$ cat src/rtl/btn_event_decoder.sv
// btn_event_decoder: turns a debounced button level into one-cycle
// press/release/click/long/double pulses plus an idle level.
module btn_event_decoder #(
  parameter int LONG_TIME   = 1_000_000,
  parameter int DOUBLE_TIME = 250_000,
  parameter int CW          = 24
) (
  input  logic i_clk,
  input  logic i_reset_n,
  input  logic i_btn,
  output logic o_press,
  output logic o_release,
  output logic o_click,
  output logic o_long,
  output logic o_double,
  output logic o_idle
);
  typedef enum logic [2:0] {IDLE, PRESSED, LONG_HELD, WAIT_SECOND, SECOND_PRESS} state_t;
  state_t state_q, state_d;
  logic [CW-1:0] timer_q, timer_d;
  logic prev_q, rise, fall, long_hit, dbl_hit;
  logic [4:0] ev_d, ev_q;
  logic idle_q;
  assign rise     = i_btn & ~prev_q;
  assign fall     = ~i_btn & prev_q;
  assign long_hit = timer_q == CW'(LONG_TIME - 1);
  assign dbl_hit  = timer_q == CW'(DOUBLE_TIME - 1);
  // ev bits: {double, long, click, release, press}
  always_comb begin
    state_d = state_q;
    timer_d = timer_q;
    ev_d    = '0;
    case (state_q)
      IDLE: if (rise) begin
        ev_d[0] = 1'b1;
        timer_d = '0;
        state_d = PRESSED;
      end
      PRESSED: if (fall) begin
        ev_d[1] = 1'b1;
        timer_d = '0;
        state_d = WAIT_SECOND;
      end else if (long_hit) begin
        ev_d[3] = 1'b1;
        state_d = LONG_HELD;
      end else timer_d = timer_q + CW'(1);
      LONG_HELD: if (fall) begin
        ev_d[1] = 1'b1;
        state_d = IDLE;
      end
      WAIT_SECOND: if (rise) begin
        ev_d[0] = 1'b1;
        timer_d = '0;
        state_d = SECOND_PRESS;
      end else if (dbl_hit) begin
        ev_d[2] = 1'b1;
        state_d = IDLE;
      end else timer_d = timer_q + CW'(1);
      SECOND_PRESS: if (fall) begin
        ev_d[1] = 1'b1;
        ev_d[4] = 1'b1;
        state_d = IDLE;
      end else if (long_hit) begin
        ev_d[3] = 1'b1;
        state_d = LONG_HELD;
      end else timer_d = timer_q + CW'(1);
      default: state_d = IDLE;
    endcase
  end
  always_ff @(posedge i_clk or negedge i_reset_n) begin
    if (!i_reset_n) begin
      state_q <= IDLE;
      timer_q <= '0;
      prev_q  <= 1'b0;
      ev_q    <= '0;
      idle_q  <= 1'b1;
    end else begin
      state_q <= state_d;
      timer_q <= timer_d;
      prev_q  <= i_btn;
      ev_q    <= ev_d;
      idle_q  <= state_d == IDLE;
    end
  end
  assign {o_double, o_long, o_click, o_release, o_press} = ev_q;
  assign o_idle = idle_q;
endmodule

$ cat config.mk
export PLATFORM = ihp-sg13g2
export DESIGN_NAME = btn_event_decoder
export DESIGN_NICKNAME = d
export VERILOG_FILES = /design/src/rtl/btn_event_decoder.sv
export SDC_FILE = /design/constraint.sdc
export NUM_CORES = 1
export LEC_CHECK = 0
export ABC_AREA = 1
export ABC_CLOCK_PERIOD_IN_PS = 2900
export BUFFER_PORTS_ARGS = -buffer_cell sg13g2_buf_4
export CAP_MARGIN = 20
export CORE_UTILIZATION = 65
export CTS_BUF_LIST = sg13g2_buf_2 sg13g2_buf_4 sg13g2_buf_8
export CTS_CLUSTER_DIAMETER = 50
export CTS_CLUSTER_SIZE = 7
export DETAILED_ROUTE_END_ITERATION = 12
export GPL_ROUTABILITY_DRIVEN = 0
export GPL_TIMING_DRIVEN = 0
export PLACE_DENSITY = 0.86
export SYNTH_ARGS = -nofsm -noshare
export SYNTH_HDL_FRONTEND = slang
export SYNTH_SLANG_ARGS = --single-unit
$ cat constraint.sdc
create_clock -name i_clk -period 2.9 [get_ports i_clk]
set_clock_uncertainty 0.2 [all_clocks]
set_input_delay 0.435 -clock i_clk [delete_from_list [all_inputs] [get_ports i_clk]]
set_output_delay 0.435 -clock i_clk [all_outputs]
set_load 0.02 [all_outputs]
Word-level counts from Yosys, hierarchy flattened

Cells that the tools add are included.

Div/mod/pow operators: 0
Bitwise logic cells: 4
Shift operators: 0
$add $sub $neg: 1
Reduce and logical (&&, ||, !) cells: 7
Multiplexer cells: 26
$mul: 0
$lt $le $gt $ge: 0
Eq/ne operators: 9

Operator list:

| cell                    | count |
|---|---|
| $mux W24                | 6 |
| $pmux W24 S4            | 1 |
| $add A24 B1 Y24 const B | 1 |
| $eq A24 B18 Y1 const B  | 1 |
| $eq A24 B20 Y1 const B  | 1 |
| $mux W3                 | 7 |
| $pmux W3 S5             | 1 |
| $mux W1                 | 11 |
| $eq A3 B2 Y1 const B    | 2 |
| $logic_not A3 Y1        | 2 |
| $ne A2 B2 Y1 const B    | 2 |
| $reduce_and A4 Y1       | 1 |
| $reduce_bool A4 Y1      | 1 |
| $reduce_or A2 Y1        | 2 |
| $eq A3 B1 Y1 const B    | 1 |
| $eq A3 B3 Y1 const B    | 1 |
| $ne A3 B3 Y1 const B    | 1 |
| $reduce_or A3 Y1        | 1 |
| $and A1 B1 Y1           | 2 |
| $not A1 Y1              | 2 |

RAM bits: 0
Logic and storage cells: 52
Input bits: 3
Bits in latches: 0
Memories kept: 0
Output and inout port bits: 6
Register bits after elaboration: 34
Memory bits (read-only): 0

Longest topological paths before layout

Gate-level depths: netlist of run 1.

Depth in word-level cells: 5
Gate-level depth with buffers: 12
Mapped depth without buffers: 12

Least setup slack after synthesis of run 1

OpenSTA, ideal clock, no wires.

Kind: input-to-reg
From: in i_btn
To: reg timer_q[23]
Path buffers: 0
Data required time: 2.579 ns
Cell stages on the path: 8
Path slack: 1.120 ns
Setup time: 0.121 ns
Arrival time: 1.459 ns
Cell sequence: nor2b_1 -> nand3_1 -> a21oi_1 -> nand4_1 -> nor4_2 -> nand3_1 -> nand2b_1 -> nor2b_1

Cells in the longest elaborated chain, start to end: 4
Elaborated cells on any way between the ends: 10
Classes of those cells: 3 x eq/ne; 3 x mux; 3 x bitwise; 1 x reduce/logical

RTL lines:

| element                                           | line | RTL |
|---|---|---|
| from (decl)                                       | 10   | `input logic i_btn,` |
| $not A1 Y1                                        | 25   | `assign fall = ~i_btn & prev_q;` |
| $and A1 B1 Y1                                     | 25   |  |
| $mux W24 or $ne A2 B2 Y1 (tied branches)          | n/a  |  |
| $pmux W24 S4 or $reduce_and A4 Y1 (tied branches) | n/a  |  |
| to (signal assigned)                              | 79   | `timer_q <= timer_d;` |
| to (decl)                                         | 20   | `logic [CW-1:0] timer_q, timer_d;` |

Parallel ways exist; a longest one is shown, timed or not.
A chain may end at the register's enable or synchronous reset.

Worst setup path in the final report of run 1

From: reg timer_q[0]
To: reg timer_q[23]

Cells in the longest elaborated chain, start to end: 4
Elaborated cells on any way between the ends: 11
Classes of those cells: 1 x add/sub; 3 x eq/ne; 6 x mux; 1 x reduce/logical

RTL lines:

| element                                           | line       | RTL |
|---|---|---|
| $add A24 B1 Y24 or $eq A24 B20 Y1 (tied branches) | n/a        |  |
| $mux W24, on equally long branches                | 43, 63, 55 |  |
| $mux W24, on equally long branches                | 59, 39, 51 |  |
| $pmux W24 S4                                      | 33         | `case (state_q)` |

Parallel ways exist; a longest one is shown, timed or not. The select of a mux whose other input is x is not followed.

==> impl_metrics.env, run 1 <==
export IMPL_die_x_um=105.5
export IMPL_worstSetupPathDepth=9
export IMPL_drt_iter0_markers=124
export IMPL_vias=1547
export IMPL_slew_viol_final=0
export IMPL_worstPathRequired_ns=2.80
export IMPL_antenna_found_initial=0
export IMPL_finalHoldViolations=0
export IMPL_r2r_cells=9
export IMPL_grt_pass1_wl_um=8582
export IMPL_clock_path_buffers=2
export IMPL_ant_nets=0
export IMPL_ys_seq_elements=34
export IMPL_crit_path_max_incr_delay_ns=0.29
export IMPL_grt_max_degree=9
export IMPL_fillers=236
export IMPL_cts_hold_buf=0
export IMPL_ios=9
export IMPL_route_detailed_drc=0
export IMPL_core_area_um2=4768
export IMPL_maxCapViolations=0
export IMPL_max_slew_margin_rel=0.8880
export IMPL_clock_latency_ns=0.22
export IMPL_root_buffer="buf_4"
export IMPL_path_clk_slew_ns=0.04
export IMPL_cts_made_buffers=9
export IMPL_portBuffers=8
export IMPL_hold_path_class="reg2reg"
export IMPL_firstDrtPassIters=4
export IMPL_grt_util_all_layers=0.07156
export IMPL_crit_chain="nand2_2, nor3_2, nand3_1, nor2_2, nand4_1, nor4_2, nand3_1, nand2b_1, nor2b_1"
export IMPL_rows=18
export IMPL_wl_per_cell_um=19.83
export IMPL_ir_drop_mv=1.680
export IMPL_floorplan_initialDensity=0.6766
export IMPL_crit_type="reg2reg"
export IMPL_place_inst=245
export IMPL_slowest_stage="nand4_1"
export IMPL_yosysWarningCount=1
export IMPL_finalCriticalPeriod_ns=2.000
export IMPL_finalSetupTns_ns=0
export IMPL_cts_setup_buffers=0
export IMPL_synth_cell_types=23
export IMPL_diodes=0
export IMPL_status="complete, no violations"
export IMPL_syn_area_um2=3226
export IMPL_cp_common_cell="nand3_1"
export IMPL_setup_viol=0
export IMPL_yosysSeqAreaShare=0.5163
export IMPL_cts_tree="built"
export IMPL_r2r_end="timer_q[23]"
export IMPL_min_to="timer_q[20]"
export IMPL_clock_sinks=34
export IMPL_crit_path_max_fanout=5
export IMPL_powerDensity_nw_per_um2=336.8
export IMPL_drv_fanout=0
export IMPL_grt_setup_unrepaired="no"
export IMPL_arrival_ns=1.90
export IMPL_path_delay_family="simple AND/OR/NAND/NOR gates"
export IMPL_layoutNonFillerInstCount=260
export IMPL_die_height_um=105.5
export IMPL_endpoint_kind="flop"
export IMPL_die_area_um2=11120
export IMPL_area_growth_pct=10.24
export IMPL_tightest_slew_ns=0.2808
export IMPL_r2r_slack_ns=0.90
export IMPL_vias_per_cell=5.950
export IMPL_grt_overflow=0
export IMPL_nWellTaps=0
export IMPL_dp_hpwl_um=3861
export IMPL_syn_avg_cell_area_um2=14.03
export IMPL_whs_path_depth=2
export IMPL_cts_max_level=3
export IMPL_finalWirelength_um=5157
export IMPL_synthesis_nets=233
export IMPL_power_leakage_uw=0.08908
export IMPL_r2r_start="timer_q[0]"
export IMPL_setup_worst_path_start_class="flop"
export IMPL_hold_path_startpoint="timer_q[20]"
export IMPL_drive_gt1_frac=0.08462
export IMPL_critPathBufInv=0
export IMPL_max_freq_ghz=0.5000
export IMPL_fin_nets=259
export IMPL_fin_crit_sh=0.6897
export IMPL_grt_pass1_vias=1488
export IMPL_postSynthCellCount=230
export IMPL_cts_resized=0
-- layout make-up --
type                            count  area (µm²)  area share
Inverter                           46       255.8     0.07194
Multi-Input combinational cell    148        1290      0.3628
Clock buffer                        9       130.6     0.03673
Clock inverter                      6       32.66    0.009184
Sequential cell                    34        1666      0.4684
Buffer                              2       14.52    0.004082
Timing Repair Buffer               15       166.9     0.04694
-- layer usage --
layer   routed length [µm]  GRT usage  up-vias
Metal5                   0          0        -
Metal4                 315          0        0
Metal3                2074    0.09544       55
Metal2                2766     0.2050      664
Metal1                   -          -      828
-- state kept, by name, summed over array words and instances, names as in the netlist --
| register | flops |
|---|---|
| o_idle | 1 |
| ev_q | 5 |
| state_q | 3 |
| prev_q | 1 |
| timer_q | 24 |
-- cells in the mapped netlist, drive strengths merged --
master | count | share of area
a21oi | 15 | 0.042
a221oi | 1 | 0.0045
a22oi | 4 | 0.013
and2 | 1 | 0.0028
buf | 2 | 0.0045
dfrbpq | 34 | 0.52
inv | 46 | 0.079
nand2 | 27 | 0.062
nand2b | 3 | 0.0084
nand3 | 12 | 0.034
nand3b | 2 | 0.0079
nand4 | 4 | 0.013
nor2 | 39 | 0.089
nor2b | 5 | 0.014
nor3 | 19 | 0.056
nor4 | 5 | 0.020
o21ai | 10 | 0.028
xor2 | 1 | 0.0045
-- report_power, final --
part | switching [µW] | internal [µW] | total [µW]
registers | 21.3 | 700 | 721
clock network | 114 | 120 | 233
logic | 164 | 78.8 | 243
-- how the worst max path moves through the flow --
stage / slack [ns] / to / startpoint
5_1_grt: 0.68 / timer_q[19] / timer_q[0]
4_1_cts: 0.92 / timer_q[23] / timer_q[0]
6_report: 0.90 / timer_q[23] / timer_q[0]
3_3_place_gp: 0.79 / timer_q[23] / i_btn
3_5_place_dp: 0.76 / timer_q[23] / i_btn
2_1_floorplan: 1.12 / timer_q[23] / i_btn
-- stage by stage --
stage | hold slack [ns] | cell area (µm²) | total power, µW | utilization | setup slack (ns)
floorplan | 0.07080 | 3226 | 886.3 | - | 1.120
global placement | 0.08616 | 3342 | 950.3 | 0.7009 | 0.7924
detailed placement | 0.08831 | 3393 | 968.4 | 0.7116 | 0.7649
CTS | 0.09988 | 3556 | 1203 | 0.7458 | 0.9190
global route | 0.08213 | 3556 | 1256 | 0.7458 | 0.6775
finish | 0.1025 | 3556 | 1198 | 0.7458 | 0.9000
-- layout by cell type (no fill, tap or decap) --
cell type,count
nand2_2,1
nand4_1,4
o21ai_1,10
nor2_2,1
a221oi_1,1
buf_1,9
nor4_1,4
inv_4,1
inv_1,51
and2_1,1
nand2_1,26
nand2b_1,3
nor3_1,18
xor2_1,1
nor4_2,1
a22oi_1,4
nand3_1,12
nor2_1,38
nor3_2,1
buf_4,17
dfrbpq_1,34
nand3b_1,2
nor2b_1,5
a21oi_1,15
-- worst reg2reg max path: cells and delay by family, from the launching register on --
family | cells | stage delay, ns
flip-flops | 1 | 0.23
AND/OR/NAND/NOR | 9 | 1.45
-- cells by family after synthesis --
logic type      after synthesis  share of synthesized area
flops                        34                     0.5163
buf+inv                      48                    0.08381
xor+xnor                      1                   0.004500
compound gates               30                    0.08826
simple gates                117                     0.3071
No activity file was read; power rests on OpenSTA's default activity.
==> inputs of run 2 (changes only) <==
--- a/config.mk
+++ b/config.mk
@@ -6,17 +6,17 @@
 export NUM_CORES = 1
 export LEC_CHECK = 0
 export ABC_AREA = 1
-export ABC_CLOCK_PERIOD_IN_PS = 2900
+export ABC_CLOCK_PERIOD_IN_PS = 2000
 export BUFFER_PORTS_ARGS = -buffer_cell sg13g2_buf_4
 export CAP_MARGIN = 20
-export CORE_UTILIZATION = 65
+export CORE_UTILIZATION = 61
 export CTS_BUF_LIST = sg13g2_buf_2 sg13g2_buf_4 sg13g2_buf_8
 export CTS_CLUSTER_DIAMETER = 50
 export CTS_CLUSTER_SIZE = 7
 export DETAILED_ROUTE_END_ITERATION = 12
 export GPL_ROUTABILITY_DRIVEN = 0
 export GPL_TIMING_DRIVEN = 0
-export PLACE_DENSITY = 0.86
+export PLACE_DENSITY = 0.81
 export SYNTH_ARGS = -nofsm -noshare
 export SYNTH_HDL_FRONTEND = slang
 export SYNTH_SLANG_ARGS = --single-unit
==> constraint.sdc (replaced) <==
create_clock -name i_clk -period 2 [get_ports i_clk]
set_clock_uncertainty 0.2 [all_clocks]
set_input_delay 0.3 -clock i_clk [delete_from_list [all_inputs] [get_ports i_clk]]
set_output_delay 0.3 -clock i_clk [all_outputs]
set_load 0.02 [all_outputs]
==> impl_metrics.env, run 2 (synthesized netlist as in run 1, its figures left out) <==
export IMPL_worstPathRequired_ns=1.90
export IMPL_p_int_uw=1308
export IMPL_ant_nets=0
export IMPL_crit_type="reg2reg"
export IMPL_rows=18
export IMPL_setup_worst_path_start_class="flop"
export IMPL_p_total_uw=1753
export IMPL_r2r_start="timer_q[0]"
export IMPL_cts_max_level=3
export IMPL_max_slew_margin_rel=0.8941
export IMPL_endpoint_kind="flop"
export IMPL_switching_power_uw=445.0
export IMPL_power_leakage_uw=0.1001
export IMPL_fin_nets=262
export IMPL_grt_pass1_wl_um=9050
export IMPL_die_area_um2=11600
export IMPL_maxCapViolations=0
export IMPL_nWellTaps=0
export IMPL_clock_path_buffers=2
export IMPL_finalSetupTns_ns=0
export IMPL_finalCriticalPeriod_ns=1.832
export IMPL_p_comb_frac=0.211
export IMPL_root_buffer="buf_4"
export IMPL_finalHoldViolations=0
export IMPL_seq_power_share=0.596
export IMPL_setup_viol=0
export IMPL_reg_largest_list="timer_q: 24 flops, ev_q: 5 flops, state_q: 3 flops"
export IMPL_area_growth_pct=12.04
export IMPL_tightest_slew_ns=0.2655
export IMPL_vias_per_cell=6.380
export IMPL_hold_path_startpoint="timer_q[20]"
export IMPL_worstSetupStartpoint="timer_q[0]"
export IMPL_ir_drop_mv=3.314
export IMPL_die_height_um=107.7
export IMPL_antenna_found_initial=0
export IMPL_wl_per_cell_um=21.38
export IMPL_fillers=211
export IMPL_cts_tree="built"
export IMPL_floorplan_initialDensity=0.6585
export IMPL_max_freq_ghz=0.5458
export IMPL_vias=1678
export IMPL_drt_iter0_markers=170
export IMPL_arrival_ns=1.73
export IMPL_die_x_um=107.7
export IMPL_wl_metal2_um=2949
export IMPL_grt_setup_unrepaired="no"
export IMPL_drive_gt1_frac=0.1065
export IMPL_diodes=0
export IMPL_fin_crit_sh=0.9160
export IMPL_whs_ns=0.1061
export IMPL_clock_latency_ns=0.22
export IMPL_crit_path_max_fanout=5
export IMPL_portBuffers=8
export IMPL_drv_fanout=0
export IMPL_top_register="timer_q"
export IMPL_final_common_cell="inv_1"
export IMPL_wl_metal3_um=2235
export IMPL_ios=9
export IMPL_cts_made_buffers=9
export IMPL_clock_sinks=34
export IMPL_firstDrtPassIters=4
export IMPL_hold_path_class="reg2reg"
export IMPL_pwr_share_clk=0.192
export IMPL_route_detailed_drc=0
export IMPL_powerDensity_nw_per_um2=485.1
export IMPL_grt_util_all_layers=0.07248
export IMPL_grt_pass1_vias=1573
export IMPL_multi_input_area_um2=1308
export IMPL_grt_max_degree=9
export IMPL_slew_viol_final=0
export IMPL_largest_reg_flops=24
export IMPL_dp_hpwl_um=4366
export IMPL_final_cell_mix="51 x inv_1, 37 x nor2_1, 34 x dfrbpq_1"
export IMPL_path_clk_slew_ns=0.04
export IMPL_grt_overflow=0
export IMPL_status="complete, no violations"
export IMPL_seqCellArea_um2=1666
export IMPL_routed_wl_metal4_um=439
export IMPL_core_area_um2=4899
export IMPL_switching_share=0.2538
export IMPL_finalWirelength_um=5623
run 2: final timing paths:
check                                    to  slack, ns  cells after the start
worst max-delay path            timer_q[23]       0.17                     10
worst min-delay path            timer_q[20]       0.11                      2
worst max register to register  timer_q[23]       0.17                     10
worst min register to register  timer_q[20]       0.11                      2
max in group asynchronous            prev_q       0.78                      4
min in group asynchronous        timer_q[9]       0.25                      2
run 2: repair_timing:
item,CTS,global route
endpoints found under the setup margin,0,12
endpoints found under the hold margin,1,0
hold buffers,1,0
gates resized for setup,0,5
setup buffers,0,2
run 2: per-stage QoR:
| step | instance area (µm²) | utilization | setup slack (ns) | std cells |
|---|---|---|---|---|
| 4_1_cts | 3573 | 0.7293 | 0.06346 | 261 |
| 5_1_grt | 3614 | 0.7378 | 0.01527 | 263 |
| 6_report | 3614 | 0.7378 | 0.1680 | 263 |
| 3_3_place_gp | 3342 | 0.6822 | 0.08207 | 238 |
| 3_5_place_dp | 3393 | 0.6926 | -0.008719 | 245 |
| 2_1_floorplan | 3226 | - | 0.3555 | 230 |
run 2: critical path, cell delays in order, from the launching register on:
cell	delay [ns]
dfrbpq_1	0.22
nand2_2	0.08
nor3_2	0.12
nand3_1	0.11
buf_4	0.10
nor2_2	0.08
nand4_1	0.25
nor4_2	0.25
nand3_1	0.15
nand2b_1	0.06
nor2b_1	0.09
run 2: cell type report:
cell class,instances,area share
buffer,2,0.004016
clock buffer,9,0.03614
clock inverter,6,0.009036
inverter,46,0.07078
multi-input combinational,148,0.3619
sequential,34,0.4608
timing repair buffer,18,0.05723
run 2: power groups by stage:
stage	Clock, µW	Sequential, µW	Combinational (µW)
after global placement	0	1050	318
after floorplan	0	1060	230
final	337	1050	371
after CTS	342	1050	362
after global routing	365	1050	415
after detailed placement	0	1060	357
run 2: per-layer routing:
metal	vias to the layer above	track usage	share of wire
Metal2	759	0.1974	0.52
Metal4	0	0.008047	0.078
Metal3	82	0.09790	0.40
Metal5	-	0	0
Metal1	837	-	-
==> inputs of run 3 (changes only) <==
--- a/config.mk
+++ b/config.mk
@@ -9,14 +9,14 @@
 export ABC_CLOCK_PERIOD_IN_PS = 2000
 export BUFFER_PORTS_ARGS = -buffer_cell sg13g2_buf_4
 export CAP_MARGIN = 20
-export CORE_UTILIZATION = 61
+export CORE_UTILIZATION = 28
 export CTS_BUF_LIST = sg13g2_buf_2 sg13g2_buf_4 sg13g2_buf_8
 export CTS_CLUSTER_DIAMETER = 50
 export CTS_CLUSTER_SIZE = 7
 export DETAILED_ROUTE_END_ITERATION = 12
 export GPL_ROUTABILITY_DRIVEN = 0
 export GPL_TIMING_DRIVEN = 0
-export PLACE_DENSITY = 0.81
+export PLACE_DENSITY = 0.42
 export SYNTH_ARGS = -nofsm -noshare
 export SYNTH_HDL_FRONTEND = slang
 export SYNTH_SLANG_ARGS = --single-unit
==> impl_metrics.env, run 3 (synthesized netlist as in run 1, its figures left out) <==
export IMPL_core_area_um2=11330
export IMPL_clock_latency_ns=0.23
export IMPL_power_leakage_uw=0.4843
export IMPL_grt_overflow=0
export IMPL_reg_largest_list="timer_q: 24 flops, ev_q: 5 flops, state_q: 3 flops"
export IMPL_ios=9
export IMPL_dp_hpwl_um=4289
export IMPL_critPathBufInv=2
export IMPL_drv_fanout=0
export IMPL_path_clk_slew_ns=0.04
export IMPL_antenna_found_initial=0
export IMPL_max_freq_ghz=0.5566
export IMPL_cp_common_cell="nand3_1"
export IMPL_powerDensity_nw_per_um2=482.8
export IMPL_top_register="timer_q"
export IMPL_largest_reg_flops=24
export IMPL_vias=1559
export IMPL_route_detailed_drc=0
export IMPL_utilization=0.3217
export IMPL_final_common_cell="inv_1"
export IMPL_die_height_um=142.3
export IMPL_cts_tree="built"
export IMPL_arrival_ns=1.71
export IMPL_setup_ws_ns=0.2035
export IMPL_grt_max_degree=9
export IMPL_ir_drop_mv=3.366
export IMPL_max_slew_margin_rel=0.9040
export IMPL_slowest_stage="dfrbpq_1"
export IMPL_wl_per_cell_um=21.32
export IMPL_grt_util_all_layers=0.04291
export IMPL_floorplan_initialDensity=0.2848
export IMPL_cts_made_buffers=9
export IMPL_final_cell_mix="51 x inv_1, 38 x nor2_1, 34 x dfrbpq_1"
export IMPL_grt_pass1_vias=1663
export IMPL_vias_per_cell=5.817
export IMPL_diodes=0
export IMPL_finalHoldViolations=0
export IMPL_grt_setup_unrepaired="no"
export IMPL_clock_path_buffers=2
export IMPL_fin_crit_sh=0.8982
export IMPL_crit_type="reg2reg"
export IMPL_fin_nets=267
export IMPL_nWellTaps=0
export IMPL_firstDrtPassIters=4
export IMPL_p_total_uw=1760
export IMPL_worstPathRequired_ns=1.91
export IMPL_area_growth_pct=12.99
export IMPL_grt_pass1_wl_um=9396
export IMPL_worstSetupStartpoint="timer_q[0]"
export IMPL_portBuffers=8
export IMPL_drt_iter0_markers=61
export IMPL_endpoint_kind="flop"
export IMPL_rows=28
export IMPL_cts_max_level=3
export IMPL_setup_viol=0
export IMPL_drive_gt1_frac=0.1007
export IMPL_finalCriticalPeriod_ns=1.796
export IMPL_die_area_um2=20260
export IMPL_setup_worst_path_start_class="flop"
export IMPL_finalWirelength_um=5713
export IMPL_crit_chain="nand2_2, nor3_2, nand3_1, buf_4, nor2_2, nand4_1, buf_2, nor4_2, nand3_1, nand2b_1, nor2b_1"
export IMPL_crit_path_max_fanout=5
export IMPL_whs_ns=0.1040
export IMPL_root_buffer="buf_4"
export IMPL_crit_path_max_incr_delay_ns=0.23
export IMPL_slew_viol_final=0
export IMPL_r2r_start="timer_q[0]"
export IMPL_hold_path_class="reg2reg"
export IMPL_path_delay_family="simple AND/OR/NAND/NOR gates"
export IMPL_clock_sinks=34
export IMPL_maxCapViolations=0
export IMPL_ant_nets=0
export IMPL_status="complete, no violations"
export IMPL_hold_path_startpoint="timer_q[20]"
export IMPL_place_ws_ns=-0.07932
export IMPL_die_x_um=142.3
export IMPL_tightest_slew_ns=0.2408
## run 3: worst paths after layout
kind                               end  cells after the start  slack, ns
max in group asynchronous  timer_q[17]                      3       1.10
hold reg to reg            timer_q[20]                      2       0.10
min in group asynchronous      ev_q[3]                      3       0.37
setup reg to reg           timer_q[23]                     11       0.20
hold / removal             timer_q[20]                      2       0.10
setup / recovery           timer_q[23]                     11       0.20
## run 3: report_power, final
part	switching (µW)	internal, µW
combinational	250	120
sequential	30.3	1010
clock	172	174
total	451	1310
## run 3: per-stage QoR
stage / setup TNS, ns / instances / instance area, µm²
2_1_floorplan: 0 / 230 / 3226
3_3_place_gp: -0.2001 / 238 / 3342
3_5_place_dp: -0.2016 / 246 / 3400
4_1_cts: 0 / 262 / 3580
5_1_grt: 0 / 268 / 3645
6_report: 0 / 268 / 3645
## run 3: layer usage
metal	share of wire	vias up	global-route usage	wire length (µm)
Metal5	0	-	0	0
Metal4	0.011	0	0	65
Metal3	0.45	12	0.07168	2582
Metal2	0.54	704	0.1033	3065
Metal1	-	843	-	-
## run 3: final cells by class
class                           instances  area (µm²)
Fill cell                             782        7684
Inverter                               46       255.8
Buffer                                  2       14.52
Sequential cell                        34        1666
Multi-Input combinational cell        148        1301
Clock buffer                            9       130.6
Timing Repair Buffer                   23       244.9
Clock inverter                          6       32.66
## run 3: worst register-to-register path, delay by kind of cell, from the launching register on
kind	cells	stage delay (ns)
DFF	1	0.23
buffers and inverters	2	0.22
and+or+nand+nor	9	1.02
## run 3: timing repair
action,CTS,global route
setup buffers,0,6
hold buffers,1,0
endpoints found under the setup margin,1,20
endpoints found under the hold margin,1,0
gates resized for setup,0,3
pin swaps,1,3
